File: config.mk
export PLATFORM = ihp-sg13g2
export DESIGN_NAME = free_list_mp
export DESIGN_NICKNAME = d
export VERILOG_FILES = /design/src/rtl/free_list_mp.sv
export SDC_FILE = /design/constraint.sdc
export NUM_CORES = 1
export LEC_CHECK = 0
export BUFFER_PORTS_ARGS = -buffer_cell sg13g2_buf_2
export CAP_MARGIN = 40
export CORE_ASPECT_RATIO = 0.7
export CORE_MARGIN = 24
export CORE_UTILIZATION = 50
export DETAILED_ROUTE_END_ITERATION = 6
export PLACE_DENSITY = 0.65
export SLEW_MARGIN = 20
export SYNTH_ARGS = -nofsm -noshare
export SYNTH_HDL_FRONTEND = slang
export SYNTH_SLANG_ARGS = --single-unit
File: constraint.sdc
create_clock -name clk -period 6.4 [get_ports clk]
set_input_delay 1.28 -clock clk [delete_from_list [all_inputs] [get_ports clk]]
set_output_delay 1.28 -clock clk [all_outputs]
set_load 0.05 [all_outputs]
File: src/rtl/free_list_mp.sv
// free_list_mp: multi-port physical register free list for rename.
// Optional double-free check: define FREE_LIST_DBLFREE_CHK_EN.
module free_list_mp #(
    parameter int PHYS_REGS = 64,
    parameter int ARCH_REGS = 32,
    parameter int ALLOC_W   = 2,
    parameter int FREE_W    = 2,
    localparam int PREG_W   = $clog2(PHYS_REGS)
) (
    input  logic                      clk,
    input  logic                      reset,
    input  logic [ALLOC_W-1:0]        alloc_req,
    output logic [ALLOC_W*PREG_W-1:0] alloc_phys,
    output logic                      alloc_ok,
    input  logic [FREE_W-1:0]         free_en,
    input  logic [FREE_W*PREG_W-1:0]  free_phys,
    output logic [PREG_W:0]           free_count,
    output logic                      almost_empty,
    output logic                      dbl_free_err
);

    localparam logic [PHYS_REGS-1:0] RST_MASK =
        {PHYS_REGS{1'b1}} << ARCH_REGS;
    localparam logic [PREG_W:0] RST_CNT = (PREG_W+1)'(PHYS_REGS - ARCH_REGS);
    localparam logic [PREG_W:0] AE_THR  = (PREG_W+1)'(2 * ALLOC_W);

    logic [PHYS_REGS-1:0]      r_mask;
    logic [PREG_W:0]           r_count;
    logic                      r_ae;

    logic [PHYS_REGS-1:0]      w_avail;
    logic [PHYS_REGS-1:0]      w_mask_alloc;
    logic [PHYS_REGS-1:0]      w_set;
    logic [PHYS_REGS-1:0]      w_new;
    logic [PHYS_REGS-1:0]      w_mask_next;
    logic [ALLOC_W*PREG_W-1:0] w_tags;
    logic [PREG_W:0]           w_req_cnt;
    logic [PREG_W:0]           w_granted;
    logic [PREG_W:0]           w_freed;
    logic [PREG_W:0]           w_count_next;
    logic [PREG_W-1:0]         w_ftag;
    logic                      w_found;
    logic                      w_ok;
    logic                      w_dbl;

    // Pick lowest free tags for requesting slots in ascending slot order.
    always_comb begin
        w_avail   = r_mask;
        w_tags    = '0;
        w_req_cnt = '0;
        w_found   = 1'b0;
        for (int i = 0; i < ALLOC_W; i++) begin
            if (alloc_req[i]) begin
                w_req_cnt = w_req_cnt + 1'b1;
                w_found   = 1'b0;
                for (int k = 0; k < PHYS_REGS; k++) begin
                    if (!w_found && w_avail[k]) begin
                        w_tags[i*PREG_W +: PREG_W] = PREG_W'(k);
                        w_avail[k] = 1'b0;
                        w_found    = 1'b1;
                    end
                end
            end
        end
        w_ok         = (w_req_cnt <= r_count);
        w_granted    = w_ok ? w_req_cnt : '0;
        w_mask_alloc = w_ok ? w_avail : r_mask;
    end

    // Gather released tags; duplicates collapse onto one mask bit.
    always_comb begin
        w_set  = '0;
        w_dbl  = 1'b0;
        w_ftag = '0;
        for (int j = 0; j < FREE_W; j++) begin
            if (free_en[j]) begin
                w_ftag = free_phys[j*PREG_W +: PREG_W];
`ifdef FREE_LIST_DBLFREE_CHK_EN
                if (r_mask[w_ftag]) begin
                    w_dbl = 1'b1;
                end else begin
                    w_set[w_ftag] = 1'b1;
                end
`else
                w_set[w_ftag] = 1'b1;
`endif
            end
        end
        w_new   = w_set & ~r_mask;
        w_freed = '0;
        for (int k = 0; k < PHYS_REGS; k++) begin
            w_freed = w_freed + {{PREG_W{1'b0}}, w_new[k]};
        end
        w_mask_next  = w_mask_alloc | w_set;
        w_count_next = r_count - w_granted + w_freed;
    end

    // Mask, count and low-water flag update.
    always_ff @(posedge clk) begin
        if (reset) begin
            r_mask  <= RST_MASK;
            r_count <= RST_CNT;
            r_ae    <= (RST_CNT < AE_THR);
        end else begin
            r_mask  <= w_mask_next;
            r_count <= w_count_next;
            r_ae    <= (w_count_next < AE_THR);
        end
    end

`ifdef FREE_LIST_DBLFREE_CHK_EN
    logic r_dbl_err;

    // Sticky double-free flag.
    always_ff @(posedge clk) begin
        if (reset) begin
            r_dbl_err <= 1'b0;
        end else if (w_dbl) begin
            r_dbl_err <= 1'b1;
        end
    end

    assign dbl_free_err = r_dbl_err;
`else
    assign dbl_free_err = 1'b0;
    logic w_unused;
    assign w_unused = w_dbl;
`endif

    assign alloc_phys   = w_tags;
    assign alloc_ok     = w_ok;
    assign free_count   = r_count;
    assign almost_empty = r_ae;

endmodule

==> run_results.csv, run 1 <==
group,metric,value,unit
status,status,"finished, violations left",
synth,netlist_area,20200,um2
floorplanning,start_util,51.8,%
synth,netlist_instances,1836,
finish,final_core_util,51.9,%
detailed_routing,via_per_inst,7.08,
pwr,static-leakage-power,1240,nW
global_route,antenna_found_initial,0,
cts,cts_buffer_depth,2,
synth,synth_area_leader_cell,"dfrbpq_1",
global_route,grt_pass1_wl,86.1,mm
finish,drive_gt1_share,4.20,%
timing,holdWs,342,ps
finish,num_antenna_cells,0,
timing,rsz0062_at_grt,"false",
placed_design,globalplace.congestion,0.608,
detailed_routing,wire_per_inst,32.0,um
detailed_routing,vias,13000,
pwr,combPwrFrac,33.7,%
cts,cts-resized-gates,0,
detailed_routing,ant_nets,0,
worst_setup_path,crit_fanout,8,
worst_setup_path,crit-reg2reg-launch,"r_mask[32]$_SDFF_PP1_",
worst_setup_path,reg2reg_setup_slack,2050,ps
pwr,p_per_area,88.9,nW/um2
cts,tritoncts_num_sinks,72,
floorplanning,die_h,216,um
timing,setup_viol,0,
synth,synth.most_common_cell,"nor2_1",
run,maxCapViolCount,0,
synth,post_synth.cell_area_avg,11.0,um2
placed_design,io_buffers,38,
worst_setup_path,endpoint_kind,"output port",
timing,slew_viol_final,0,
floorplanning,ioPinCount,40,
global_route,grt_usage,11.9,%
timing,tightestPinTransition,571,ps
min_path,whs_endpoint,"r_mask[61]$_SDFF_PP1_",
timing,fin_tns_setup,0,ps
synth,synth-xor-area-share,7.69,%
global_route,grt_start_max_net_pins,17,
placed_design,dp_hpwl,48.8,mm
timing,fin_crit,6220,ps
timing,hold_viol,0,
timing,finalClockSkew,10.7,ps
floorplanning,die_w,288,um
cts,cts_inserted_buffers,17,
synth,synthSimpleGateAreaFrac,36.9,%
synth,yosysSeqAreaShare,17.5,%
pwr,clkPwrFrac,31.2,%
floorplanning,taps,0,
finish,nNetsFinal,1846,
detailed_routing,drt-total-wl,58.6,mm
detailed_routing,dr.pass1.iters,6,
synth,synth_top_area_share,17.5,%
cts,h-tree-depth,4,
floorplanning,core_area,39000,um2
worst_setup_path,startpoint_type,"primary input",
timing,max_slew_margin,77.2,%
worst_setup_path,arrival,4940,ps
synth,synth_compound_area_share,22.9,%
finish,area_growth,0.0895,%
cts,clk_latency,310,ps
status,violations,"max-fanout violations",
synth,ys_warn_count,1,
synth,synth_area_leaders,"dfrbpq_1 17%, o21ai_1 9.5%, nor2_1 8.0%",
timing,fin_crit_sh,97.2,%
detailed_routing,first_iter_violations,993,
pwr,swShare,32.9,%
worst_setup_path,worstRegToRegCells,20,
global_route,overflow,0,
synth,ys.flop_type,"dfrbpq_1",
global_route,grt_pass1_vias,12500,
worst_setup_path,cp.required,5120,ps
synth,synth_comb_area_leader,"simple AND/OR/NAND/NOR gates",
cts,tritoncts,"built",
synth,ys_seq_elements,72,
pwr,sequentialPowerShare,35.0,%
cts,cts_setup_buffers,0,
synth,ys_types,41,
min_path,worstHoldPathType,"flop to flop",
synth,synth.area.mux_share,0.898,%
worst_setup_path,r2r-end,"almost_empty$_SDFF_PP0_",
timing,drv_fanout,1,
detailed_routing,drcViolationCount,0,
min_path,hold_path_depth,2,
timing,max_clock_freq,0.161,GHz
cts,clkTransAtPathRegs,30,ps
pwr,peakVddDrop,2.45,mV
synth,synth_common_cells,"223 x nor2_1, 212 x o21ai_1, 164 x buf_1",
cts,cts-hold-fix-buffers,0,
cts,cts.root.buffer_cell,"buf_8",
pwr,power.internal,1.21,mW
floorplanning,dieArea,62300,um2
worst_setup_path,criticalPathCategory,"primary input to output port",
floorplanning,rows,43,
min_path,holdCritStartpoint,"r_mask[61]$_SDFF_PP1_",
pwr,p_sw,0.592,mW
==> worst max path at each step <==
| stage | startpoint | endpoint | slack, ps |
|---|---|---|---|
| 2_1_floorplan | alloc_req[0] | alloc_phys[10] | 850 |
| 3_3_place_gp | free_phys[0] | almost_empty$_SDFF_PP0_ | 490 |
| 3_5_place_dp | free_phys[0] | almost_empty$_SDFF_PP0_ | 390 |
| 4_1_cts | alloc_req[0] | alloc_phys[8] | 400 |
| 5_1_grt | alloc_req[0] | alloc_phys[10] | 30 |
| 6_report | alloc_req[0] | alloc_phys[8] | 180 |
==> metal layers <==
layer   GRT usage (%)  part of all wire, %  vias up  wire length (um)
Metal4          0.466                  6.6       91              3900
Metal1              -                    -     6182                 -
Metal2           22.4                   37     5995             21800
Metal5           1.19                  3.6        -              2110
Metal3           23.2                   52      717             30800
==> critical path: stages <==
cell      delay (ps)
buf_2            100
buf_1            210
nand2_1          140
o21ai_1           70
a22oi_1           80
o21ai_1          190
nand2_1          190
nor3_1           200
nand2b_1         250
nor2b_1          200
and2_1           270
nor2b_1          250
and2_1           170
nor2b_1          250
nand2_1          120
nor3_1           280
o21ai_1          140
a21oi_1          100
nor2_1            60
and3_1           120
a21oi_1           80
buf_2            170
==> state kept, by name, indices dropped and copies added (netlist names) <==
name	flops
r_mask	64
free_count	7
almost_empty	1
==> kinds of logic (layout without fill, tap and decap cells) <==
group                     count (synthesis)  after routing
and+or+nand+nor                         845            845
AOI/OAI and AO/OA                       472            472
xor gates and xnor gates                107            107
other                                     2             73
buffers and inverters                   328            255
muxes                                    10             10
DFF                                      72             72
==> per-stage QoR <==
| step | cell area, um2 | setup slack, ps | cells | power, mW |
|---|---|---|---|---|
| 4_1_cts | 20200 | 399 | 1834 | 1.79 |
| 6_report | 20200 | 180 | 1834 | 1.80 |
| 3_3_place_gp | 19400 | 486 | 1809 | 1.22 |
| 3_5_place_dp | 19400 | 390 | 1809 | 1.23 |
| 5_1_grt | 20200 | 29.7 | 1834 | 1.87 |
| 2_1_floorplan | 20700 | 850 | 1907 | 1.12 |
==> cells in the final DEF, fill, tap and decap left out, drive strengths merged <==
master	count
a21o	26
xor2	27
and3	14
a221oi	21
mux2	10
or2	35
xnor2	80
nor3	88
nand2b	53
nand3	69
nor2	225
nand3b	15
a21oi	154
nor4	53
a22oi	59
or4	10
and4	6
tielo	1
inv	100
nand4	33
o21ai	212
nand2	148
buf	155
nor2b	30
and2	59
or3	7
dfrbpq	72
tiehi	72
==> power groups by stage <==
stage | Sequential (mW) | Clock (mW) | Combinational (mW)
finish | 0.630 | 0.561 | 0.607
global placement | 0.635 | 0 | 0.581
floorplan | 0.648 | 0 | 0.476
global route | 0.632 | 0.589 | 0.651
detailed placement | 0.635 | 0 | 0.591
CTS | 0.630 | 0.569 | 0.594
==> layout make-up <==
class,instances,area [um2]
Sequential cell,72,3530
Fill cell,2452,18800
Tie cell,73,530
Inverter,92,503
Clock inverter,8,43.5
Timing Repair Buffer,138,1070
Clock buffer,17,749
Multi-Input combinational cell,1434,13800
Power figures use the tool's default switching activity.
==> run 2: changes to the inputs <==
- ABC_AREA: unset -> 1
- CAP_MARGIN: 40 -> 20
- MAX_ROUTING_LAYER: unset -> Metal4
==> run_results.csv, run 2 <==
group,metric,value,unit
status,status,"finished, violations left",
status,violations,"max-fanout violations, negative setup slack",
floorplanning,dieArea,57000,um2
worst_setup_path,r2r-end,"r_mask[49]$_SDFF_PP1_",
finish,fillCellCount,2163,
worst_setup_path,crit_buf_inv,5,
min_path,holdCritStartpoint,"r_mask[1]$_SDFF_PP0_",
floorplanning,taps,0,
timing,slew_viol_final,0,
finish,nNetsFinal,2069,
timing,holdWs,342,ps
synth,post_synth.cell_area_avg,9.81,um2
timing,fin_crit_sh,101,%
cts,clkTransAtPathRegs,30,ps
worst_setup_path,endpoint_kind,"output port",
timing,setup_viol,7,
finish,regArea,3540,um2
worst_setup_path,crit-reg2reg-launch,"r_mask[5]$_SDFF_PP0_",
finish,drive_gt1_share,9.19,%
timing,tightestPinTransition,532,ps
global_route,grt_usage,16.4,%
synth,synth_area_leaders,"dfrbpq_1 19%, nand2_1 14%, nand3_1 11%",
worst_setup_path,path_delay_family,"simple AND/OR/NAND/NOR gates",
placed_design,place_inst,1902,
finish,area_growth,14.4,%
finish,top_register,"r_mask",
worst_setup_path,worstRegToRegCells,64,
timing,fin_crit,6480,ps
timing,drv_fanout,1,
pwr,p_per_area,92.0,nW/um2
synth,synth_area_leader_cell,"dfrbpq_1",
synth,ys.flop_type,"dfrbpq_1",
timing,rsz0062_at_grt,"true",
detailed_routing,drcViolationCount,0,
timing,max_clock_freq,0.154,GHz
synth,netlist_area,18100,um2
placed_design,place_ws,-200,ps
worst_setup_path,reg2reg_setup_slack,70,ps
worst_setup_path,arrival,5200,ps
worst_setup_path,slowest_stage,"nand4_1",
min_path,worstHoldPathType,"flop to flop",
floorplanning,die_w,275,um
placed_design,globalplace.congestion,0.683,
timing,hold_viol,0,
finish,layout_commonest_cell,"nand2_1",
synth,synth_common_cells,"340 x nand2_1, 299 x inv_1, 225 x nand3_1",
synth,ys_warn_count,1,
timing,worst_slack,-79.2,ps
worst_setup_path,crit_path_frequent_cell,"nor2_2",
detailed_routing,dr_wl_metal4,4.13,mm
detailed_routing,vias,12900,
cts,cts.root.buffer_cell,"buf_8",
synth,synth_top_area_share,19.5,%
cts,h-tree-depth,4,
finish,largest_reg_flops,64,
global_route,grt_start_max_net_pins,17,
floorplanning,core_area,35200,um2
global_route,overflow,0,
global_route,antenna_found_initial,0,
detailed_routing,wire_per_inst,25.5,um
finish,multiInputGateArea,12300,um2
pwr,peakVddDrop,3.45,mV
cts,tritoncts_num_sinks,72,
global_route,grt_pass1_wl,78.5,mm
finish,final_cell_mix,"330 x nand2_1, 303 x inv_1, 225 x nand3_1",
synth,synth.most_common_cell,"nand2_1",
placed_design,io_buffers,38,
synth,ys_types,33,
floorplanning,rows,41,
finish,layout.cells.non_filler,2057,
placed_design,dp_hpwl,41.7,mm
detailed_routing,wl_metal2,21.9,mm
finish,num_antenna_cells,0,
min_path,whs_endpoint,"r_mask[1]$_SDFF_PP0_",
finish,final_core_util,58.8,%
detailed_routing,via_per_inst,6.27,
pwr,p_total,1.90,mW
floorplanning,start_util,51.4,%
pwr,static-leakage-power,978,nW
run,maxCapViolCount,0,
cts,clk_latency,310,ps
timing,finalClockSkew,9.74,ps
detailed_routing,drt-total-wl,52.4,mm
worst_setup_path,startpoint_type,"flop",
worst_setup_path,cp.required,5120,ps
floorplanning,ioPinCount,40,
cts,cts_inserted_buffers,17,
detailed_routing,ant_nets,0,
worst_setup_path,criticalPathCategory,"flop to output port",
min_path,hold_path_depth,2,
synth,yosysSeqAreaShare,19.5,%
worst_setup_path,crit_fanout,4,
global_route,grt_pass1_vias,12200,
worst_setup_path,cp_slowest_stage_delay,250,ps
synth,ys_seq_elements,72,
synth,netlist_instances,1845,
floorplanning,die_h,207,um
timing,max_slew_margin,78.8,%
cts,cts_buffer_depth,2,
detailed_routing,wl_metal3,26.4,mm
detailed_routing,dr.pass1.iters,5,
cts,tritoncts,"built",
detailed_routing,first_iter_violations,1078,
-- run 2: metrics by stage --
| step | TNS (ps) | area [um2] |
|---|---|---|
| finish | -427 | 20700 |
| global route | -4300 | 20700 |
| CTS | 0 | 19800 |
| detailed placement | -1120 | 18500 |
| global placement | 0 | 18500 |
| floorplan | 0 | 18600 |
-- run 2: repair_timing --
| item | CTS | global route |
|---|---|---|
| setup endpoints to repair | 6 | 13 |
| setup buffers | 66 | 80 |
| pin swaps | 9 | 65 |
| resized for setup | 9 | 93 |
| endpoints found under the hold margin | 0 | 0 |
| hold buffers | 0 | 0 |
-- run 2: kinds of logic (layout without fill, tap and decap cells) --
logic type	count (synthesis)	in the layout	synth area share [%]
xor+xnor	47	47	3.77
flops	72	72	19.5
other cells	2	73	0.0802
compound gates	297	297	15.5
buf+inv	414	555	14.2
simple gates	1013	1013	47.0
-- run 2: worst max-delay path by stage --
| stage | start | end | slack, ps | cells past startpoint |
|---|---|---|---|---|
| final | r_mask[5]$_SDFF_PP0_ | alloc_phys[9] | -80 | 40 |
| after floorplan | alloc_req[0] | alloc_phys[7] | 80 | 39 |
| after global placement | alloc_req[0] | alloc_phys[6] | 20 | 38 |
| after global routing | r_mask[4]$_SDFF_PP0_ | alloc_phys[9] | -430 | 38 |
| after detailed placement | alloc_req[0] | alloc_phys[8] | -200 | 35 |
| after CTS | alloc_req[0] | alloc_phys[8] | 5 | 39 |
-- run 2: area by class of cell --
class,count,area share (%)
Clock buffer,17,3.62
Timing Repair Buffer,227,9.26
Sequential cell,72,17.1
Inverter,303,8.04
Multi-Input combinational cell,1357,59.2
Tie cell,73,2.56
Clock inverter,8,0.210
-- run 2: power by group --
part | switching, mW | internal, mW
clock network | 0.180 | 0.378
registers | 0.0245 | 0.629
logic | 0.439 | 0.254
-- run 2: layer usage --
metal	GRT usage (%)	up-vias	part of all wire (%)
Metal1	-	6335	-
Metal2	25.2	5896	42
Metal3	21.9	676	50
Metal4	0.468	0	7.9
Metal5	-	-	0
-- run 2: tightest hold or removal path: stages (launching register included) --
cell      delay, ps
dfrbpq_1        200
nand2_1          50
a21oi_1          50
